## src/rtl/riscv_fetch_unit.sv

```systemverilog
// -----------------------------------------------------------------------------
// riscv_fetch_unit
//
// Instruction fetch stage. It holds the fetch PC and issues at most one word
// read per cycle to a synchronous instruction memory with one cycle of read
// latency. Returned words are stored with their byte PC in a small prefetch
// FIFO and handed to decode over a valid/ready handshake. A redirect flushes
// the FIFO, drops any in-flight read and restarts fetch at the new PC.
//
// Ports
//   clock          : single clock, all state updates on the rising edge
//   reset          : synchronous, active-high reset
//   imem_req       : read request this cycle
//   imem_addr      : word address, fetch_pc[ADDR_WIDTH+1:2]
//   imem_rdata     : read data, valid the cycle after imem_req
//   redirect_valid : restart fetch at redirect_pc
//   redirect_pc    : new byte PC (bits [1:0] forced to zero)
//   out_valid      : FIFO head is valid
//   out_ready      : decode accepts the head this cycle
//   out_instr      : head instruction word
//   out_pc         : head byte PC
// -----------------------------------------------------------------------------
module riscv_fetch_unit #(
    parameter int          ADDR_WIDTH = 10,
    parameter logic [31:0] RESET_PC   = 32'h0000_0000,
    parameter int          DEPTH      = 2
) (
    input  logic                  clock,
    input  logic                  reset,
    output logic                  imem_req,
    output logic [ADDR_WIDTH-1:0] imem_addr,
    input  logic [31:0]           imem_rdata,
    input  logic                  redirect_valid,
    input  logic [31:0]           redirect_pc,
    output logic                  out_valid,
    input  logic                  out_ready,
    output logic [31:0]           out_instr,
    output logic [31:0]           out_pc
);

    // Pointer, count and occupancy widths. Occupancy (count + inflight) can
    // reach DEPTH+1 transiently in the arithmetic, so it gets one extra bit.
    localparam int PW = $clog2(DEPTH);
    localparam int CW = $clog2(DEPTH + 1);
    localparam int OW = CW + 1;

    localparam logic [PW-1:0] PTR_ONE   = PW'(1'b1);
    localparam logic [OW-1:0] DEPTH_OCC = OW'(DEPTH);

    // Architectural state
    logic [31:0]   fetch_pc_q,    fetch_pc_d;
    logic          inflight_q,    inflight_d;
    logic [31:0]   inflight_pc_q, inflight_pc_d;
    logic [PW-1:0] rd_ptr_q,      rd_ptr_d;
    logic [PW-1:0] wr_ptr_q,      wr_ptr_d;
    logic [CW-1:0] count_q,       count_d;
    logic [31:0]   fifo_pc_q    [DEPTH];
    logic [31:0]   fifo_pc_d    [DEPTH];
    logic [31:0]   fifo_instr_q [DEPTH];
    logic [31:0]   fifo_instr_d [DEPTH];

    // Per-cycle control
    logic          pop_s;
    logic          push_s;
    logic          issue_s;
    logic [OW-1:0] occupancy_s;
    logic          unused_pc_bits_s;

    // The low two redirect bits are ignored by definition.
    assign unused_pc_bits_s = ^redirect_pc[1:0];

    // Outputs driven straight from registered state.
    assign out_valid = (count_q != {CW{1'b0}});
    assign out_pc    = fifo_pc_q[rd_ptr_q];
    assign out_instr = fifo_instr_q[rd_ptr_q];
    assign imem_addr = fetch_pc_q[ADDR_WIDTH+1:2];
    assign imem_req  = issue_s;

    // Handshake, response push and issue decision. Issue reserves a FIFO slot
    // for every read in flight, so a push can never find the FIFO full. The
    // pop term is the only combinational path from out_ready to an output.
    always_comb begin
        pop_s       = out_valid & out_ready;
        push_s      = inflight_q & ~redirect_valid;
        occupancy_s = OW'(count_q) + OW'(inflight_q) - OW'(pop_s);
        issue_s     = ~reset & ~redirect_valid & (occupancy_s < DEPTH_OCC);
    end

    // Fetch PC and in-flight tracking. A redirect discards the response
    // arriving this cycle and suppresses issue; otherwise an issue advances
    // the PC and marks the new read in flight.
    always_comb begin
        fetch_pc_d    = fetch_pc_q;
        inflight_d    = 1'b0;
        inflight_pc_d = inflight_pc_q;
        if (redirect_valid) begin
            fetch_pc_d    = {redirect_pc[31:2], 2'b00};
            inflight_d    = 1'b0;
            inflight_pc_d = inflight_pc_q;
        end else if (issue_s) begin
            fetch_pc_d    = fetch_pc_q + 32'd4;
            inflight_d    = 1'b1;
            inflight_pc_d = fetch_pc_q;
        end else begin
            fetch_pc_d    = fetch_pc_q;
            inflight_d    = 1'b0;
            inflight_pc_d = inflight_pc_q;
        end
    end

    // Prefetch FIFO next state. A redirect empties it; a handshake in the
    // same cycle has already delivered the head, so only count and pointers
    // need clearing. Stale storage is harmless while count is zero.
    always_comb begin
        fifo_pc_d    = fifo_pc_q;
        fifo_instr_d = fifo_instr_q;
        rd_ptr_d     = rd_ptr_q;
        wr_ptr_d     = wr_ptr_q;
        count_d      = count_q;
        if (redirect_valid) begin
            rd_ptr_d = {PW{1'b0}};
            wr_ptr_d = {PW{1'b0}};
            count_d  = {CW{1'b0}};
        end else begin
            if (push_s) begin
                fifo_pc_d[wr_ptr_q]    = inflight_pc_q;
                fifo_instr_d[wr_ptr_q] = imem_rdata;
                wr_ptr_d               = wr_ptr_q + PTR_ONE;
            end else begin
                wr_ptr_d = wr_ptr_q;
            end
            if (pop_s) begin
                rd_ptr_d = rd_ptr_q + PTR_ONE;
            end else begin
                rd_ptr_d = rd_ptr_q;
            end
            count_d = count_q + CW'(push_s) - CW'(pop_s);
        end
    end

    // State registers with synchronous reset; reset also drops any response
    // that would arrive in the following cycle by clearing inflight.
    always_ff @(posedge clock) begin
        if (reset) begin
            fetch_pc_q    <= RESET_PC;
            inflight_q    <= 1'b0;
            inflight_pc_q <= 32'h0000_0000;
            rd_ptr_q      <= {PW{1'b0}};
            wr_ptr_q      <= {PW{1'b0}};
            count_q       <= {CW{1'b0}};
            for (int i = 0; i < DEPTH; i++) begin
                fifo_pc_q[i]    <= 32'h0000_0000;
                fifo_instr_q[i] <= 32'h0000_0000;
            end
        end else begin
            fetch_pc_q    <= fetch_pc_d;
            inflight_q    <= inflight_d;
            inflight_pc_q <= inflight_pc_d;
            rd_ptr_q      <= rd_ptr_d;
            wr_ptr_q      <= wr_ptr_d;
            count_q       <= count_d;
            for (int i = 0; i < DEPTH; i++) begin
                fifo_pc_q[i]    <= fifo_pc_d[i];
                fifo_instr_q[i] <= fifo_instr_d[i];
            end
        end
    end

endmodule
```

## config.mk

```make
export PLATFORM = ihp-sg13g2
export DESIGN_NAME = riscv_fetch_unit
export DESIGN_NICKNAME = d
export VERILOG_FILES = /design/src/rtl/riscv_fetch_unit.sv
export SDC_FILE = /design/constraint.sdc
export NUM_CORES = 1
export LEC_CHECK = 0
export ABC_AREA = 1
export BUFFER_PORTS_ARGS = -buffer_cell sg13g2_buf_4
export CAP_MARGIN = 30
export CORE_AREA = 20 20 202 205
export DETAILED_ROUTE_END_ITERATION = 16
export DIE_AREA = 0 0 222 225
export GPL_ROUTABILITY_DRIVEN = 0
export PLACE_DENSITY = 0.78
export REMOVE_ABC_BUFFERS = 1
export SLEW_MARGIN = 15
export SYNTH_ARGS = -nofsm -noshare
export SYNTH_HDL_FRONTEND = slang
export SYNTH_SLANG_ARGS = --single-unit
```

## constraint.sdc

```tcl
create_clock -name clock -period 2.26 [get_ports clock]
set_clock_uncertainty 0.15 [all_clocks]
set_input_delay 0.678 -clock clock [delete_from_list [all_inputs] [get_ports clock]]
set_output_delay 0.678 -clock clock [all_outputs]
set_load 0.02 [all_outputs]
```

==> results of run 1 <==
area by class of cell:
type / count / share of cell area (%)
Sequential cell: 189 / 42.19
Clock buffer: 49 / 6.848
Multi-Input combinational cell: 606 / 25.12
Inverter: 157 / 3.907
Clock inverter: 3 / 0.07434
Tie cell: 191 / 6.311
Timing Repair Buffer: 315 / 15.55
registers in the layout, indices dropped and copies added, names as in the netlist:
signal / cells
count_q: 2
fetch_pc_q: 30
fifo_instr_q: 64
fifo_pc_q: 60
inflight_pc_q: 30
inflight_q: 1
rd_ptr_q: 1
wr_ptr_q: 1
cell usage after synthesis, types with 4 or more instances:
cell type | count | area share [%]
o21ai_1 | 216 | 12
dfrbpq_1 | 189 | 57
a21oi_1 | 184 | 10
inv_1 | 157 | 5.2
nand2_1 | 96 | 4.3
buf_1 | 90 | 4.0
a22oi_1 | 28 | 1.9
nand3_1 | 24 | 1.3
nand2b_1 | 11 | 0.61
nand4_1 | 10 | 0.67
nor2_1 | 9 | 0.40
nor3_1 | 8 | 0.44
nor3_2 | 7 | 0.70
xnor2_1 | 4 | 0.36
xor2_1 | 4 | 0.36
power by group through the flow:
| stage | Clock [W] | Sequential, W | Combinational (W) |
|---|---|---|---|
| CTS | 0.00316 | 0.00474 | 0.000548 |
| floorplan | 0 | 0.00477 | 0.000286 |
| detailed placement | 0 | 0.00477 | 0.000535 |
| global placement | 0 | 0.00477 | 0.000525 |
| global route | 0.00331 | 0.00474 | 0.000613 |
| finish | 0.00312 | 0.00474 | 0.000550 |
worst reg2reg max path, stage delays in order (launching register included):
cell	delay, ps
dfrbpq_2	200
buf_8	70
nand3_1	120
nor3_2	110
nand4_1	110
buf_2	110
nor3_2	90
nand4_1	160
nor3_2	130
nand4_1	170
nor3_2	120
nand4_1	170
nor3_2	170
buf_1	120
nand2_2	60
nand2b_1	40
nand3_1	80
a21oi_1	70
final timing paths:
path,startpoint,end,slack (ps),cells past startpoint
worst max-delay path,fetch_pc_q[2],fetch_pc_q[29],-100,17
worst min-delay path,fifo_instr_q[53],fifo_instr_q[53],140,2
worst max register to register,fetch_pc_q[2],fetch_pc_q[29],-100,17
worst min register to register,fifo_instr_q[53],fifo_instr_q[53],140,2
metal layers:
metal | vias up | part of all wire (%) | routed length, um
Metal4 | 2 | 2.5 | 798
Metal5 | - | 0.019 | 6
Metal2 | 3511 | 53 | 17080
Metal1 | 4369 | - | -
Metal3 | 160 | 44 | 14120
stage by stage:
| stage | util (%) | power [W] | cell area, um2 | worst slack (ps) |
|---|---|---|---|---|
| 2_1_floorplan | - | 0.005060 | 16980 | -3244 |
| 3_3_place_gp | 61.25 | 0.005295 | 20160 | -92.97 |
| 3_5_place_dp | 61.25 | 0.005309 | 20160 | -227.5 |
| 4_1_cts | 66.50 | 0.008440 | 21890 | -65.57 |
| 5_1_grt | 66.72 | 0.008662 | 21970 | -305.7 |
| 6_report | 66.72 | 0.008405 | 21970 | -103.9 |
cell families after synthesis:
family                    synth area share, %
and+or+nand+nor                         8.592
other                                 0.08892
DFF                                     56.72
AOI/OAI and AO/OA                       24.27
xor gates and xnor gates               0.7114
buffers and inverters                   9.615
what timing repair did:
item                       in CTS  in global routing
hold buffers                    0                  0
pin swaps                       8                  7
setup buffers                  17                 11
hold endpoints to repair        0                  0
resized for setup              13                 13
setup endpoints to repair      16                 35
==> reports/results.txt, run 1 <==
Critical Path Max Stage Delay - 200 ps
vias in the first global route - 8111
Period minus WS final - 2364 ps
NetSw - 0.001380 W
max-cap violations - 0
share of cells above drive strength 1 - 15.50%
Tot GR Track Use - 8.577%
antenna viol nets, final - 0
most used cell, CP - nor3_2
global-route wire length before repair - 51130 um
crit-path leading delay family - simple AND/OR/NAND/NOR gates
YS warnings - 1
grt Metal2 use - 21.20%
register area - 0.009266 mm2
CP endpoint kind - flip-flop
Worst-Margin Slew - 235.7 ps
worst path cell trace - buf_8, nand3_1, nor3_2, nand4_1, buf_2, nor3_2, nand4_1, nor3_2, nand4_1, nor3_2, nand4_1, nor3_2, buf_1, nand2_2, nand2b_1, nand3_1, a21oi_1
area of the core - 0.03292 mm2
highest-count cells in the layout ignoring fill and taps - o21ai_1, tiehi, dfrbpq_1
clk root buf - buf_8
final cell count without fillers - 1510
Post-layout nets - 1577
Tap Count - 0
Max FO, Critical Path - 4
Initial Utilization - 49.59%
Sink Count - 189
commonest non-fill, non-tap cell in the layout - o21ai_1
setup TNS - -533.7 ps
Syn Inst Count - 1047
setup slack after layout - -103.9 ps
clock latency on the worst-skew pair - 370 ps
CP startpoint kind - flip-flop
chip height - 225 um
RSZ-0062 raised after global routing - yes
largest net degree at the start of global routing - 17
Die X-Extent - 222 um
IO buf count - 139
critical path class - flip-flop to flip-flop
slew margin rel. - 90.60%
area of the multi-input gates - 0.005518 mm2
Layout area overhead - 34.56%
Mean Syn Cell Area - 15.59 um2
failing checks - max-fanout violations, negative setup slack
ys flop type - dfrbpq_1
fill count - 1657
clock power share - 37.1%
DR WL/cell - 21.19 um
final max-slew violation count - 0
Seq/Total Area, Yosys - 56.72%
max-fanout violation count - 1
vias per inst - 5.326
full die area - 0.04995 mm2
Iteration-0 DRC Markers - 336
critical path's slowest cell - dfrbpq_2
status - complete, but fails checks
Max Root-Sink Buffers - 3
Metal3 Track Usage GR - 13.77%
Via Count - 8042
f_max - 0.4230 GHz
Leak - 821.5 nW
Fin. Hold Viols - 0
Final HPWL DP - 24890 um
H-tree depth - 5
Reg clk slew, reported paths - 30 ps
initial antenna violation count - 0
GRT Max-Usage Layer - Metal2
drt total wl - 32000 um
Int Power - 0.007024 W
Top-Level Pins - 144
Final setup viols - 7
Residual DRC - 0
placed cell count - 1433
final period utilization - 104.6%
logic gate share of total power - 6.5%
Post-Syn Area - 0.01632 mm2
Metal4 usage - 0.03477%
CTS Buf Count - 49
n_diodes - 0
sequential share of power - 56.4%
GRT overflow - 0
Buf+Inv Stages, Crit Path - 3
Hold WS - 140.5 ps
Seq cells post-synth - 189
switching part of the total - 16.42%
Power Density - 382.7 mW/mm2
VDD IR max - 0.005188 V
Netlist cell types - 22
Data arrival, critical path - 2460 ps
DRT Pass-1 Iters - 5
Std-Cell Rows - 48
Worst Hold Class - flip-flop to flip-flop
required time of the worst setup path - 2350 ps
TritonCTS clock tree - done
Note: power is estimated with default switching activity, not from simulation.
==> inputs of run 2 (changes only) <==
--- a/config.mk
+++ b/config.mk
@@ -14,6 +14,7 @@
 export GPL_ROUTABILITY_DRIVEN = 0
 export PLACE_DENSITY = 0.78
 export REMOVE_ABC_BUFFERS = 1
+export SETUP_SLACK_MARGIN = 0.15
 export SLEW_MARGIN = 15
 export SYNTH_ARGS = -nofsm -noshare
 export SYNTH_HDL_FRONTEND = slang
==> reports/results.txt, run 2 (synthesis gave the netlist of run 1 again) <==
DRT Pass-1 Iters - 5
required time of the worst setup path - 2350 ps
highest-count cells in the layout ignoring fill and taps - o21ai_1, tiehi, dfrbpq_1
status - complete, but fails checks
max reg flops - 64
fill count - 1638
final period utilization - 105.4%
DR WL/cell - 21.17 um
register area - 0.009264 mm2
GRT overflow - 0
r2r setup slk - -120 ps
Leak - 821.4 nW
chip height - 225 um
Sink Count - 189
VDD IR max - 0.005190 V
Max FO, Critical Path - 3
antenna viol nets, final - 0
CP startpoint kind - flip-flop
global-route wire length before repair - 51210 um
RSZ-0062 raised after global routing - yes
TritonCTS clock tree - done
clock latency on the worst-skew pair - 360 ps
max-cap violations - 0
n_diodes - 0
Tot GR Track Use - 8.585%
max-fanout violation count - 1
setup slack after layout - -122.7 ps
slew margin rel. - 91.17%
Via Count - 7995
Worst-Margin Slew - 221.5 ps
Worst Hold Class - flip-flop to flip-flop
largest net degree at the start of global routing - 17
area of the multi-input gates - 0.005527 mm2
Tap Count - 0
Hold Path Stages - 2
Top reg by flops - fifo_instr_q
drt total wl - 31900 um
Reg clk slew, reported paths - 30 ps
Max Root-Sink Buffers - 3
CP endpoint kind - flip-flop
vias per inst - 5.305
critical path class - flip-flop to flip-flop
Die X-Extent - 222 um
H-tree depth - 5
share of cells above drive strength 1 - 16.32%
Final HPWL DP - 24890 um
routed length on Metal2 - 17060 um
vias in the first global route - 8129
placed cell count - 1433
Total Power - 0.008408 W
Layout area overhead - 35.27%
final max-slew violation count - 0
Residual DRC - 0
CTS Buf Count - 49
area of the core - 0.03292 mm2
failing checks - max-fanout violations, negative setup slack
Top-Level Pins - 144
Metal3 wire len - 14040 um
initial antenna violation count - 0
routed wl Metal4 - 781 um
commonest non-fill, non-tap cell in the layout - o21ai_1
final cell count without fillers - 1507
Std-Cell Rows - 48
number of cells on the worst reg-to-reg path - 16
Power Density - 380.8 mW/mm2
Period minus WS final - 2383 ps
hold_buf cts - 0
Initial Utilization - 49.59%
biggest regs - fifo_instr_q x64, fifo_pc_q x60
f_max - 0.4197 GHz
Iteration-0 DRC Markers - 327
clk root buf - buf_8
Post-layout nets - 1574
IO buf count - 139
Data arrival, critical path - 2470 ps
full die area - 0.04995 mm2
Final setup viols - 9
Fin. Hold Viols - 0
## run 2: changes by cell type in the layout (fill, tap and decap cells not counted), moves of 2 or more
cell / before / now
buf_2: 19 / 21
buf_4: 142 / 146
buf_8: 37 / 43
buf_1: 150 / 135
## run 2: layout make-up
class	count	area share, %
clock buffers	49	6.812
clock inverters	3	0.07395
inverters	157	3.887
multi-input cells	606	25.03
flip-flops and latches	189	41.96
tie cells	191	6.278
repair buffers	312	15.97
## run 2: repair_timing
| item | CTS | global route |
|---|---|---|
| setup buffers | 18 | 4 |
| setup endpoints to repair | 46 | 51 |
| resized for setup | 27 | 24 |
| pin swaps | 10 | 9 |
| endpoints found under the hold margin | 0 | 0 |
## run 2: worst max-delay path, cell delays in order (launching register included)
cell and delay, ps:
dfrbpq_2 190, nand2_1 100, nor3_2 110, nand4_1 130, buf_2 110, nor3_2 80, nand4_1 180, nor3_2 120
nand4_1 180, nor3_2 120, nand4_1 210, nor3_2 130, nand4_1 170, buf_1 110, nand2_1 30, nand3_1 70
a21oi_1 70
## run 2: metal layers
metal,up-vias,part of all wire [%],global-route usage [%]
Metal1,4365,-,-
Metal2,3485,53,21.22
Metal3,142,44,13.79
Metal4,3,2.4,0.03477
Metal5,-,0.060,0
## run 2: worst paths after layout
path                               startpoint        endpoint
worst min-delay path            fifo_pc_q[40]   fifo_pc_q[40]
worst min register to register  fifo_pc_q[40]   fifo_pc_q[40]
worst max-delay path            fetch_pc_q[2]  fetch_pc_q[30]
worst max register to register  fetch_pc_q[2]  fetch_pc_q[30]
## run 2: power breakdown
group	internal, W	total (W)	switching, W
clock	0.00210	0.00312	0.00101
combinational	0.000231	0.000555	0.000323
sequential	0.00469	0.00474	0.0000433
## run 2: metrics by stage
step	cell area [um2]	worst slack (ps)	hold slack (ps)	utilization [%]	setup TNS (ps)
2_1_floorplan	16980	-3244	122.9	-	-336110
3_3_place_gp	20160	-92.97	130.3	61.25	-426.6
3_5_place_dp	20160	-227.5	134.0	61.25	-1006
4_1_cts	21930	-65.57	142.2	66.63	-265.9
5_1_grt	22080	-339.2	152.9	67.07	-2943
6_report	22080	-122.7	140.0	67.07	-620.5
==> inputs of run 3 (changes only) <==
--- a/config.mk
+++ b/config.mk
@@ -5,14 +5,13 @@
 export SDC_FILE = /design/constraint.sdc
 export NUM_CORES = 1
 export LEC_CHECK = 0
-export ABC_AREA = 1
 export BUFFER_PORTS_ARGS = -buffer_cell sg13g2_buf_4
 export CAP_MARGIN = 30
-export CORE_AREA = 20 20 202 205
+export CORE_AREA = 20 20 206 209
 export DETAILED_ROUTE_END_ITERATION = 16
-export DIE_AREA = 0 0 222 225
+export DIE_AREA = 0 0 226 229
 export GPL_ROUTABILITY_DRIVEN = 0
-export PLACE_DENSITY = 0.78
+export PLACE_DENSITY = 0.77
 export REMOVE_ABC_BUFFERS = 1
 export SETUP_SLACK_MARGIN = 0.15
 export SLEW_MARGIN = 15
==> reports/results.txt, run 3 <==
Power Density - 370.1 mW/mm2
DR WL/cell - 23.59 um
Final HPWL DP - 25940 um
max-fanout violation count - 1
GRT overflow - 0
worst path cell trace - buf_4, nor2_1, nand3_1, inv_2, buf_8
top cells by area, synth - dfrbpq_1, nand2_1, a21oi_1, mux2_1, buf_1
Post-Syn Area - 0.01698 mm2
Setup WS pre-CTS - 95.77 ps
required time of the worst setup path - 1430 ps
ys flop type - dfrbpq_1
commonest non-fill, non-tap cell in the layout - nand2_1
setup slack after layout - 210.3 ps
Tap Count - 0
fill count - 1730
TritonCTS clock tree - done
Seq cells post-synth - 189
VDD IR max - 0.007292 V
critical path class - input pin to output port
highest-count cells in the layout ignoring fill and taps - nand2_1, tiehi, dfrbpq_1
Data arrival, critical path - 1220 ps
max-cap violations - 0
clock latency on the worst-skew pair - 370 ps
max reg flops - 64
Fin. Hold Viols - 0
H-tree depth - 5
clk root buf - buf_8
hold_buf cts - 0
CTS Buf Count - 49
CP startpoint kind - input pin
status - complete, but fails checks
Die X-Extent - 226 um
YS warnings - 1
initial antenna violation count - 0
share of cells above drive strength 1 - 16.69%
Period minus WS final - 2050 ps
top-count cell post-synth - nand2_1
Tot GR Track Use - 8.608%
Residual DRC - 0
n_diodes - 0
IO buf count - 139
full die area - 0.05175 mm2
Mean Syn Cell Area - 16.79 um2
Max FO, Critical Path - 6
largest net degree at the start of global routing - 17
drt total wl - 33360 um
Sink Count - 189
Netlist cell types - 31
RSZ-0062 raised after global routing - no
antenna viol nets, final - 0
Top-Level Pins - 144
Leak - 907.8 nW
global-route wire length before repair - 52400 um
chip height - 229 um
Post-layout nets - 1481
f_max - 0.4879 GHz
Syn Inst Count - 1011
slew margin rel. - 88.06%
Worst Hold Class - flip-flop to flip-flop
crit-path leading delay family - simple AND/OR/NAND/NOR gates
final period utilization - 90.69%
Seq/Total Area, Yosys - 54.54%
post-synth top area share - 54.54%
Critical Path Max Stage Delay - 150 ps
Via Count - 7636
Worst-Margin Slew - 299.4 ps
vias in the first global route - 8022
setup TNS - 0 ps
Reg clk slew, reported paths - 30 ps
Layout area overhead - 30.03%
biggest regs - fifo_instr_q x64, fifo_pc_q x60
area of the core - 0.03441 mm2
routed wl Metal4 - 512 um
failing checks - max-fanout violations
Top Layer Used - Metal4
vias per inst - 5.400
Placed Area - 0.02050 mm2
Top reg by flops - fifo_instr_q
Total Power - 0.008171 W
Initial Utilization - 49.34%
CP endpoint kind - output port
Iteration-0 DRC Markers - 385
Buf+Inv Stages, Crit Path - 3
DRT Pass-1 Iters - 4
final max-slew violation count - 0
routed length on Metal2 - 18060 um
dominant cell type by area after synthesis - dfrbpq_1
final instance area - 0.02207 mm2
Std-Cell Rows - 49
Hold WS - 144.5 ps
Max Root-Sink Buffers - 3
critical path's slowest cell - nor2_1
Post-synth top cells - nand2_1, dfrbpq_1, a21oi_1
Metal3 wire len - 14780 um
Final setup viols - 0
[run 3: metal layers]
layer   vias to the layer above  track usage [%]
Metal3                       88            13.53
Metal2                     3415            21.69
Metal4                        0           0.2066
Metal5                        -                0
Metal1                     4133                -
[run 3: worst register-to-register path: stages (launching register included)]
cell	delay (ps)
dfrbpq_1	270
and4_2	230
nand4_1	230
nor3_2	230
buf_1	240
and4_1	220
nor4_2	50
[run 3: timing repair]
action	in CTS	in global routing
endpoints found under the setup margin	28	50
resized for setup	6	6
endpoints found under the hold margin	0	0
pin swaps	0	2
setup buffers	0	1
[run 3: area by class of cell]
cell class              instances  area, um2  share of cell area (%)
multi-input cells             712       6858                   31.07
flip-flops and latches        189       9261                   41.95
clock buffers                  49       1504                   6.814
tie cells                     191       1386                   6.280
inverters                      13      72.58                  0.3288
repair buffers                257       2976                   13.48
clock inverters                 3      16.33                 0.07398
[run 3: stage by stage]
stage	cells	util, %
after detailed placement	1361	59.57
after global routing	1414	64.16
final	1414	64.16
after CTS	1413	64.04
after floorplan	1105	-
after global placement	1361	59.57
[run 3: worst paths after layout]
path / from / end / slack (ps) / depth (start not counted)
setup / recovery: redirect_valid / imem_req / 210 / 5
setup reg to reg: fetch_pc_q[3] / fetch_pc_q[25] / 500 / 6
hold / removal: fifo_instr_q[36] / fifo_instr_q[36] / 140 / 2
hold reg to reg: fifo_instr_q[36] / fifo_instr_q[36] / 140 / 2
[run 3: cell families after synthesis]
group / Yosys count / share of synthesized area [%]
AO/OA/AOI/OAI: 211 / 11.69
XOR/XNOR: 21 / 1.796
buffers and inverters: 108 / 4.970
flip-flops: 189 / 54.54
multiplexers: 62 / 6.627
other: 2 / 0.08551
AND/OR/NAND/NOR: 418 / 20.29
[run 3: report_power, final]
part | switching, W | internal, W | total (W)
Clock | 0.00101 | 0.00210 | 0.00312
Combinational | 0.000221 | 0.000165 | 0.000386
Sequential | 0.0000471 | 0.00462 | 0.00467
